### src/rtl/demux_pkg.sv
// Shared constants and types for the buffered 1-to-4 word demultiplexer.
package demux_pkg;

  localparam int unsigned WIDTH_DEF = 16;
  localparam int unsigned NUM_CH    = 4;
  localparam int unsigned STAT_W    = 8;

  typedef logic [1:0] ch_sel_t;

  function automatic logic [STAT_W-1:0] sat_inc(input logic [STAT_W-1:0] v);
    return (v == '1) ? v : v + 1'b1;
  endfunction

endpackage

### src/rtl/demux4_16b_buf_chan_fifo.sv
// Single-channel DEPTH-entry FIFO; head word is forced to zero while empty.
module chan_fifo #(
  parameter int unsigned WIDTH = 16,
  parameter int unsigned DEPTH = 2
) (
  input  logic                           clock,
  input  logic                           reset_n,
  input  logic                           push,
  input  logic [WIDTH-1:0]               wdata,
  input  logic                           pop,
  output logic [WIDTH-1:0]               rdata,
  output logic [$clog2(DEPTH+1)-1:0]     count,
  output logic                           full,
  output logic                           empty
);

  localparam int unsigned AW = $clog2(DEPTH);
  localparam int unsigned CW = $clog2(DEPTH+1);

  logic [WIDTH-1:0] mem [DEPTH];
  logic [AW-1:0]    wptr;
  logic [AW-1:0]    rptr;
  logic             do_push;
  logic             do_pop;

  assign full    = (count == CW'(DEPTH));
  assign empty   = (count == '0);
  assign do_push = push && !full;
  assign do_pop  = pop && !empty;
  assign rdata   = empty ? '0 : mem[rptr];

  always_ff @(posedge clock or negedge reset_n) begin
    if (!reset_n) begin
      wptr  <= '0;
      rptr  <= '0;
      count <= '0;
      for (int unsigned i = 0; i < DEPTH; i++) mem[i] <= '0;
    end else begin
      if (do_push) begin
        mem[wptr] <= wdata;
        wptr      <= wptr + AW'(1);
      end
      if (do_pop) rptr <= rptr + AW'(1);
      case ({do_push, do_pop})
        2'b10:   count <= count + CW'(1);
        2'b01:   count <= count - CW'(1);
        default: count <= count;
      endcase
    end
  end

endmodule

### src/rtl/demux4_16b_buf.sv
// Buffered 1-to-4 demux: select decode, in_ready mux and per-channel FIFOs.
// Optional saturating accepted-word counters are built when DEMUX_STATS_EN is defined.
module demux4_16b_buf
  import demux_pkg::*;
#(
  parameter int unsigned WIDTH = WIDTH_DEF,
  parameter int unsigned DEPTH = 2
) (
  input  logic             clock,
  input  logic             reset_n,
  input  logic [WIDTH-1:0] in_data,
  input  logic [1:0]       in_sel,
  input  logic             in_valid,
  output logic             in_ready,
  output logic [WIDTH-1:0] out1,
  output logic [WIDTH-1:0] out2,
  output logic [WIDTH-1:0] out3,
  output logic [WIDTH-1:0] out4,
  output logic [3:0]       out_valid,
  input  logic [3:0]       out_ack,
  output logic [31:0]      stat_count
);

  logic [NUM_CH-1:0]              full;
  logic [NUM_CH-1:0]              empty;
  logic [NUM_CH-1:0]              push;
  logic [NUM_CH-1:0]              pop;
  logic [WIDTH-1:0]               rdata [NUM_CH];
  logic [$clog2(DEPTH+1)-1:0]     count [NUM_CH];

  assign in_ready = !full[in_sel];

  for (genvar k = 0; k < NUM_CH; k++) begin : g_ch
    assign push[k]      = in_valid && in_ready && (ch_sel_t'(in_sel) == ch_sel_t'(k));
    assign pop[k]       = out_ack[k] && !empty[k];
    assign out_valid[k] = (count[k] != '0);

    chan_fifo #(.WIDTH(WIDTH), .DEPTH(DEPTH)) u_fifo (
      .clock   (clock),
      .reset_n (reset_n),
      .push    (push[k]),
      .wdata   (in_data),
      .pop     (pop[k]),
      .rdata   (rdata[k]),
      .count   (count[k]),
      .full    (full[k]),
      .empty   (empty[k])
    );
  end

  assign out1 = rdata[0];
  assign out2 = rdata[1];
  assign out3 = rdata[2];
  assign out4 = rdata[3];

`ifdef DEMUX_STATS_EN
  logic [STAT_W-1:0] stat [NUM_CH];

  always_ff @(posedge clock or negedge reset_n) begin
    if (!reset_n) begin
      for (int unsigned i = 0; i < NUM_CH; i++) stat[i] <= '0;
    end else begin
      for (int unsigned i = 0; i < NUM_CH; i++)
        if (push[i]) stat[i] <= sat_inc(stat[i]);
    end
  end

  assign stat_count = {stat[3], stat[2], stat[1], stat[0]};
`else
  assign stat_count = '0;
`endif

endmodule

### config.mk
export PLATFORM = ihp-sg13g2
export DESIGN_NAME = demux4_16b_buf
export DESIGN_NICKNAME = d
export VERILOG_FILES = /design/src/rtl/demux_pkg.sv /design/src/rtl/demux4_16b_buf_chan_fifo.sv /design/src/rtl/demux4_16b_buf.sv
export SDC_FILE = /design/constraint.sdc
export NUM_CORES = 1
export LEC_CHECK = 0
export BUFFER_PORTS_ARGS = -buffer_cell sg13g2_buf_2
export CAP_MARGIN = 20
export CORE_ASPECT_RATIO = 0.6
export CORE_MARGIN = 20
export CORE_UTILIZATION = 45
export DETAILED_ROUTE_END_ITERATION = 6
export PLACE_DENSITY = 0.67
export SLEW_MARGIN = 25
export SYNTH_ARGS = -nofsm -noshare
export SYNTH_HDL_FRONTEND = slang
export SYNTH_SLANG_ARGS = --single-unit
### constraint.sdc
create_clock -name clock -period 1.3 [get_ports clock]
set_clock_uncertainty 0.05 [all_clocks]
set_input_delay 0.26 -clock clock [delete_from_list [all_inputs] [get_ports clock]]
set_output_delay 0.26 -clock clock [all_outputs]
set_load 0.02 [all_outputs]
==> impl_metrics.ini, run 1 <==
[placement]
port_buffers = 93
hpwl_um = 19900
gp_congestion = 0.489
dpl-instance-area_um2 = 14000

[layout]
multi_input_area_um2 = 5170
area_delta_synth_final_pct = 35.8
fin_nets = 884
final_common_cell = dfrbpq_1
ff_latch_area_um2 = 7080
final_area_um2 = 17600
final_cell_mix = dfrbpq_1 (132), mux2_1 (125), buf_8 (125)
fillers = 1273
antenna_cells = 0
drive_above_1_share_pct = 37.1

[routing]
dr.pass1.iters = 4
antenna_left = 0
via_count = 5189
wl_per_cell_um = 32.7
totalWireLength_um = 28600
drc = 0
drt_iter0_markers = 261
vias_per_cell = 5.94

[sta]
timing.fmax_mhz = 726
slew_headroom_pct = 89.9
finalSetupTns_ns = -1.73
drv_fanout = 1
post-route-min-period_ns = 1.38
hold_violations = 0
fin_ws_ns = -0.0783
setup_viol = 53
tightestPinTransition_ns = 0.254
grt_setup_unrepaired = true
fin_crit_sh_pct = 106
drv_slew = 0

[grt]
grt-ovfl-total = 0
grt_max_degree = 17
gr-usage-all-layers_pct = 8.47
grt_first_pass_wirelength_um = 42600
grt_antenna_before_repair = 0
grt_pass1_vias = 5636

[flow_run]
cap_violations = 0

[logic_synthesis]
ys_seq_area_share_pct = 54.5
ys_dominant_reg_cell = dfrbpq_1
yosys.cell_types.count = 31
syn_inst = 640
syn_avg_cell_area_um2 = 20.2
synth.largest_area_cell = dfrbpq_1
synth_top_area_share_pct = 54.5
syn_area_um2 = 12900
ys.warnings.count = 1
synthTopCellsByArea = dfrbpq_1 (55%), mux2_1 (18%), a21oi_1 (4.8%)
ys_ff_latch = 144

[clocking]
cts_tree = built
hold_buffers = 0
clock_sinks = 144
clk_latency_ns = 0.37
clock_path_buffers = 3
htreeDepth = 5
root_buffer = buf_8
path_clk_slew_ns = 0.02
cts_buffers = 49

[setup_path]
r2r_start = g_ch[0].u_fifo.count[1]
endpoint_kind = output pin
worstPathArrival_ns = 1.07
path_class = register to output pin
reg2reg_depth = 6
reg2reg_to = g_ch[0].u_fifo.mem[7]
cp-start-kind = register
crit_fanout = 6
required_ns = 0.99
regToRegSetupSlack_ns = 0.11

[worst_hold_path]
min_path_cells = 2
hold_class = primary input to register
worstHoldStart = out_ack[0]
hold_end = g_ch[0].u_fifo.count[1]

[floorplanning]
std_cell_rows = 34
die_h_um = 171
initial_core_util_pct = 46.1
ioPinCount = 126
design.die.area_um2 = 44400
die_width_um = 259
nWellTaps = 0
core_um2 = 28100

[power]
ir_drop_v = 0.0179
p_leak_uw = 0.851
powerDensity_nw_per_um2 = 1200

[outcome]
outcome = finished with violations
violations = fanout limit, setup timing
## kinds of logic after synthesis
family	synth area share (%)
AOI/OAI and AO/OA	5.93
xor gates and xnor gates	0.897
buffers and inverters	8.40
DFF	54.5
muxes	18.7
other	0.0561
and+or+nand+nor	11.5
## routing by layer
metal   part of all wire, %  GRT usage [%]  wire length (um)
Metal5                    0              0                 0
Metal4                  2.9          0.519               828
Metal3                   42           13.5             12100
Metal2                   55           20.6             15700
## how the worst max path moves through the flow
stage,start,end,slack [ns],cells after the start
floorplan,in_sel[1],g_ch[1].u_fifo.mem[10],0.14,8
global placement,in_sel[0],g_ch[2].u_fifo.mem[9],-0.04,7
detailed placement,in_sel[0],g_ch[2].u_fifo.mem[20],-0.04,6
CTS,g_ch[2].u_fifo.rptr,out3[3],-0.09,6
global route,g_ch[3].u_fifo.rptr,out4[12],-0.15,5
finish,g_ch[3].u_fifo.rptr,out4[12],-0.08,5
## cells in the mapped netlist (2+ instances only)
cell type / instances
a21o_1: 4
a21oi_1: 69
and2_1: 8
buf_1: 69
buf_16: 4
buf_4: 6
buf_8: 11
dfrbpq_1: 144
inv_1: 9
mux2_1: 125
mux2_2: 6
nand2_1: 68
nand2b_1: 64
nand3_1: 2
nand3b_1: 3
nor2_1: 9
nor2_2: 4
nor2b_1: 2
nor2b_2: 3
nor3_1: 2
nor3_2: 3
o21ai_1: 10
xnor2_1: 3
xor2_1: 5
## power by group
part           internal (uW)  switching (uW)  total, uW
logic                   3600            2360       5960
clock network           3680            1630       5310
registers               8880             915       9800
total                  16200            4900      21100
## registers in the layout, indices dropped and copies added (netlist names)
| signal | cells |
|---|---|
| g_ch.u_fifo.count | 8 |
| g_ch.u_fifo.mem | 128 |
| g_ch.u_fifo.rptr | 4 |
| g_ch.u_fifo.wptr | 4 |
## final cells by class
type | count | area share [%]
sequential | 144 | 40.3
inverter | 9 | 0.341
tie | 32 | 1.32
clock buffer | 49 | 8.56
timing repair buffer | 228 | 19.6
multi-input combinational | 395 | 29.4
clock inverter | 16 | 0.496
## repair_timing
item,in CTS,in global routing
gates resized for setup,144,66
cloned,0,0
setup endpoints to repair,68,72
pin swaps,49,20
endpoints found under the hold margin,0,0
setup buffers,30,10
## metrics by stage
stage	hold slack, ns	worst slack [ns]	power (uW)	util [%]	instances
floorplan	0.224	0.142	12400	-	671
global placement	0.237	-0.0366	13600	49.7	766
detailed placement	0.240	-0.0385	13700	49.8	768
CTS	0.00647	-0.0921	20400	60.4	863
global route	0.0236	-0.146	21800	62.6	873
finish	0.0323	-0.0783	21100	62.6	873
## worst max-delay path, cell delays in order, from the launching register on
cell and delay [ns]:
dfrbpq_2 0.23, buf_8 0.11, buf_8 0.07, nand2_1 0.07, a21oi_2 0.11, buf_8 0.10
(Power assumes the default switching activity.)
==> inputs of run 2 (changes only) <==
--- a/config.mk
+++ b/config.mk
@@ -5,13 +5,12 @@
 export SDC_FILE = /design/constraint.sdc
 export NUM_CORES = 1
 export LEC_CHECK = 0
-export BUFFER_PORTS_ARGS = -buffer_cell sg13g2_buf_2
 export CAP_MARGIN = 20
 export CORE_ASPECT_RATIO = 0.6
 export CORE_MARGIN = 20
 export CORE_UTILIZATION = 45
 export DETAILED_ROUTE_END_ITERATION = 6
-export PLACE_DENSITY = 0.67
+export DONT_BUFFER_PORTS = 1
 export SLEW_MARGIN = 25
 export SYNTH_ARGS = -nofsm -noshare
 export SYNTH_HDL_FRONTEND = slang
==> constraint.sdc (replaced) <==
create_clock -name clock -period 1.7 [get_ports clock]
set_clock_uncertainty 0.05 [all_clocks]
set_input_delay 0.17 -clock clock [delete_from_list [all_inputs] [get_ports clock]]
set_output_delay 0.17 -clock clock [all_outputs]
set_load 0.02 [all_outputs]
==> impl_metrics.ini, run 2 (synthesized netlist as in run 1, its figures left out) <==
[floorplanning]
die_h_um = 171
nWellTaps = 0
core_um2 = 28100
initial_core_util_pct = 46.1
design.die.area_um2 = 44400
die_width_um = 259
ioPinCount = 126
std_cell_rows = 34

[layout]
fillers = 1493
drive_above_1_share_pct = 10.5
fin_nets = 738
final_cell_mix = dfrbpq_1 (144), mux2_1 (125), a21oi_1 (69)
largest_reg_flops = 128
antenna_cells = 0
final_common_cell = dfrbpq_1
area_delta_synth_final_pct = 13.8
regMostFlops = g_ch.u_fifo.mem
top_regs = g_ch.u_fifo.mem (128), g_ch.u_fifo.count (8)

[setup_path]
r2r_start = g_ch[3].u_fifo.count[0]
reg2reg_depth = 4
reg2reg_to = g_ch[3].u_fifo.mem[28]
cp-startpoint = in_sel[1]
cp-start-kind = primary input
path_class = primary input to register
worstPathArrival_ns = 1.83
required_ns = 1.89
crit_fanout = 8
endpoint_kind = register
setup.worst_path.end = g_ch[3].u_fifo.mem[6]
regToRegSetupSlack_ns = 0.36

[outcome]
outcome = finished with violations
violations = fanout limit

[routing]
vias_per_cell = 6.27
totalWireLength_um = 25200
antenna_left = 0
wl_per_cell_um = 34.6
dr.pass1.iters = 4
metal4_length_um = 332
dr_wl_metal3_um = 11700
drc = 0
drt_iter0_markers = 189
routedLengthmetal2_um = 13100
via_count = 4555

[sta]
holdWs_ns = 0.0288
setup_viol = 0
drv_slew = 0
hold_violations = 0
fin_crit_sh_pct = 96.3
post-route-min-period_ns = 1.64
slew_headroom_pct = 84.9
tightestPinTransition_ns = 0.380
timing.fmax_mhz = 611
fin_ws_ns = 0.0623
drv_fanout = 3

[power]
p_leak_uw = 0.949
powerDensity_nw_per_um2 = 960
ir_drop_v = 0.0155

[grt]
gr-usage-all-layers_pct = 7.50
grt_antenna_before_repair = 0
grt_first_pass_wirelength_um = 36900
grt-ovfl-total = 0
grt_max_degree = 134
grt_pass1_vias = 4772

[placement]
port_buffers = 0
hpwl_um = 17700
gp_congestion = 0.487
preCtsSetupSlack_ns = 0.362

[clocking]
path_clk_slew_ns = 0.02
cts_buffers = 49
clock_path_buffers = 3
cts_tree = built
htreeDepth = 5
cts_resized = 0
clk_latency_ns = 0.37
root_buffer = buf_8
clock_sinks = 144

[flow_run]
cap_violations = 0

[worst_hold_path]
hold_class = primary input to asynchronous set/reset pin
==> run 2: worst max-delay path: stages <==
cell and delay [ns]:
dlygate4sd3_1 0.45, nand3_1 0.20, dlygate4sd3_1 0.46, nor2_2 0.08, nand2_2 0.13, buf_2 0.18, mux2_1 0.17
==> run 2: worst min path at each step <==
stage | start | to
after floorplan | out_ack[3] | g_ch[3].u_fifo.count[1]
after global placement | out_ack[2] | g_ch[2].u_fifo.count[1]
after detailed placement | out_ack[3] | g_ch[3].u_fifo.count[1]
after CTS | reset_n | g_ch[2].u_fifo.mem[10]
after global routing | in_sel[0] | g_ch[0].u_fifo.count[0]
final | reset_n | g_ch[3].u_fifo.mem[14]
==> run 2: report_power, final <==
| part | switching [uW] | internal [uW] | total [uW] |
|---|---|---|---|
| combinational | 1290 | 1400 | 2690 |
| clock | 1240 | 2820 | 4050 |
| sequential | 622 | 6770 | 7400 |
==> run 2: through the flow <==
stage / total power, uW / area [um^2] / util, % / setup TNS (ns) / instances
3_5_place_dp: 9970 / 12500 / 44.5 / 0 / 624
3_3_place_gp: 9870 / 12500 / 44.5 / 0 / 624
2_1_floorplan: 9450 / 13200 / - / 0 / 671
4_1_cts: 14100 / 14600 / 51.8 / 0 / 718
6_report: 14100 / 14700 / 52.5 / 0 / 727
5_1_grt: 14700 / 14700 / 52.5 / -0.00700 / 727
==> run 2: timing repair <==
action | in CTS | in global routing
setup buffers | 0 | 2
hold endpoints to repair | 152 | 10
setup endpoints to repair | 0 | 8
hold buffers | 29 | 6
==> run 2: area by class of cell <==
class | count | area [um^2] | share of cell area (%)
clock inverter | 16 | 87.1 | 0.591
multi-input combinational | 395 | 4790 | 32.5
timing repair buffer | 82 | 1010 | 6.86
clock buffer | 49 | 1500 | 10.2
inverter | 9 | 49.0 | 0.333
sequential | 144 | 7050 | 47.9
tie | 32 | 232 | 1.58
==> run 2: metal layers <==
layer	global-route usage [%]	part of all wire, %	vias up
Metal1	-	-	2344
Metal2	17.9	52	2177
Metal3	12.7	46	34
Metal4	0	1.3	0
Metal5	0	0	-
==> inputs of run 3 (changes only) <==
--- a/config.mk
+++ b/config.mk
@@ -8,9 +8,10 @@
 export CAP_MARGIN = 20
 export CORE_ASPECT_RATIO = 0.6
 export CORE_MARGIN = 20
-export CORE_UTILIZATION = 45
+export CORE_UTILIZATION = 67
 export DETAILED_ROUTE_END_ITERATION = 6
 export DONT_BUFFER_PORTS = 1
+export PLACE_DENSITY = 0.88
 export SLEW_MARGIN = 25
 export SYNTH_ARGS = -nofsm -noshare
 export SYNTH_HDL_FRONTEND = slang
==> impl_metrics.ini, run 3 (synthesized netlist as in run 1, its figures left out) <==
[setup_path]
path_class = register to output pin
regToRegSetupSlack_ns = 0.38
endpoint_kind = output pin
reg2reg_depth = 4
r2r_start = g_ch[3].u_fifo.count[0]
cp-start-kind = register
required_ns = 1.48
worstPathArrival_ns = 1.28
crit_fanout = 8
reg2reg_to = g_ch[3].u_fifo.mem[20]

[power]
ir_drop_v = 0.00900
powerDensity_nw_per_um2 = 968
p_leak_uw = 0.356

[sta]
timing.fmax_mhz = 668
hold_violations = 0
grt_setup_unrepaired = false
post-route-min-period_ns = 1.50
fin_ws_ns = 0.202
setup_viol = 0
slew_headroom_pct = 84.1
drv_fanout = 1
tightestPinTransition_ns = 0.399
finalSetupTns_ns = 0
fin_crit_sh_pct = 88.1
drv_slew = 0

[outcome]
violations = fanout limit
outcome = finished with violations

[grt]
grt_pass1_vias = 4907
grt_antenna_before_repair = 0
grt_max_degree = 47
grt-ovfl-total = 0
grt_first_pass_wirelength_um = 37800
gr-usage-all-layers_pct = 10.5

[clocking]
clock_path_buffers = 3
post-cts-setup-buffer-count = 0
htreeDepth = 5
cts_tree = built
path_clk_slew_ns = 0.03
cts_buffers = 49
clk_latency_ns = 0.37
clock_sinks = 144
root_buffer = buf_8

[placement]
gp_congestion = 0.494
port_buffers = 0
preCtsSetupSlack_ns = 0.302
hpwl_um = 16600
dp_cells = 623

[floorplanning]
ioPinCount = 126
initial_core_util_pct = 70.8
die_h_um = 148
design.die.area_um2 = 32400
std_cell_rows = 27
nWellTaps = 0
die_width_um = 219
core_um2 = 18300

[layout]
instances_no_fill = 742
regMostFlops = g_ch.u_fifo.mem
drive_above_1_share_pct = 9.43
final_cell_mix = dfrbpq_1 (144), mux2_1 (125), a21oi_1 (69)
antenna_cells = 0
area_delta_synth_final_pct = 13.8
top_regs = g_ch.u_fifo.mem (128), g_ch.u_fifo.count (8)
largest_reg_flops = 128
final_common_cell = dfrbpq_1
fin_nets = 753

[routing]
totalWireLength_um = 26400
dr.pass1.iters = 5
drt_iter0_markers = 363
wl_per_cell_um = 35.5
via_count = 4908
vias_per_cell = 6.61
antenna_left = 0
drc = 0

[flow_run]
cap_violations = 0

[worst_hold_path]
worstHoldStart = in_sel[0]
hold_end = g_ch[1].u_fifo.wptr
min_path_cells = 3
hold_class = primary input to register
==> run 3: metrics by stage <==
| stage | area [um^2] | hold slack (ns) | utilization, % | total power [uW] |
|---|---|---|---|---|
| 6_report | 14700 | 0.0113 | 80.6 | 14300 |
| 5_1_grt | 14700 | 0.000197 | 80.6 | 14800 |
| 4_1_cts | 14600 | 0.00182 | 79.7 | 14200 |
| 3_5_place_dp | 12500 | 0.207 | 68.2 | 9960 |
| 3_3_place_gp | 12500 | 0.205 | 68.2 | 9800 |
| 2_1_floorplan | 13200 | 0.201 | - | 9450 |
==> run 3: power breakdown <==
part           internal [uW]  total, uW  switching (uW)
Sequential              6780       7470             692
Combinational           1390       2750            1360
Clock                   2810       4050            1240
Total                  11000      14300            3290
==> run 3: what timing repair did <==
action | CTS | global route
hold endpoints to repair | 171 | 1
resized for setup | 0 | 0
hold buffers | 31 | 1
==> run 3: layer usage <==
metal | GRT usage (%) | wire (um) | vias up
Metal2 | 26.4 | 13700 | 2379
Metal5 | 0 | 43 | -
Metal1 | - | - | 2370
Metal3 | 16.3 | 11500 | 155
Metal4 | 0.388 | 1160 | 4
==> run 3: area by class of cell <==
cell class / instances / area [um^2]
flip-flops and latches: 144 / 7050
multi-input cells: 395 / 4790
fillers: 608 / 3540
clock buffers: 49 / 1500
repair buffers: 97 / 1010
tie cells: 32 / 232
clock inverters: 16 / 87.1
inverters: 9 / 49.0
==> run 3: worst max path at each step <==
stage | from | endpoint | slack [ns] | depth (start not counted)
6_report | g_ch[3].u_fifo.rptr | out4[7] | 0.20 | 4
5_1_grt | g_ch[2].u_fifo.rptr | out3[7] | 0.09 | 4
4_1_cts | reset_n | g_ch[1].u_fifo.mem[14] | 0.19 | 1
3_5_place_dp | in_sel[0] | g_ch[2].u_fifo.mem[27] | 0.30 | 4
3_3_place_gp | in_sel[0] | g_ch[2].u_fifo.mem[26] | 0.39 | 4
2_1_floorplan | in_sel[1] | g_ch[1].u_fifo.mem[10] | 0.63 | 8
==> run 3: critical path, stage by stage (launching register included) <==
cell and delay [ns]:
dfrbpq_1 0.27, buf_1 0.18, buf_1 0.17, nand2_1 0.09, a21oi_1 0.21
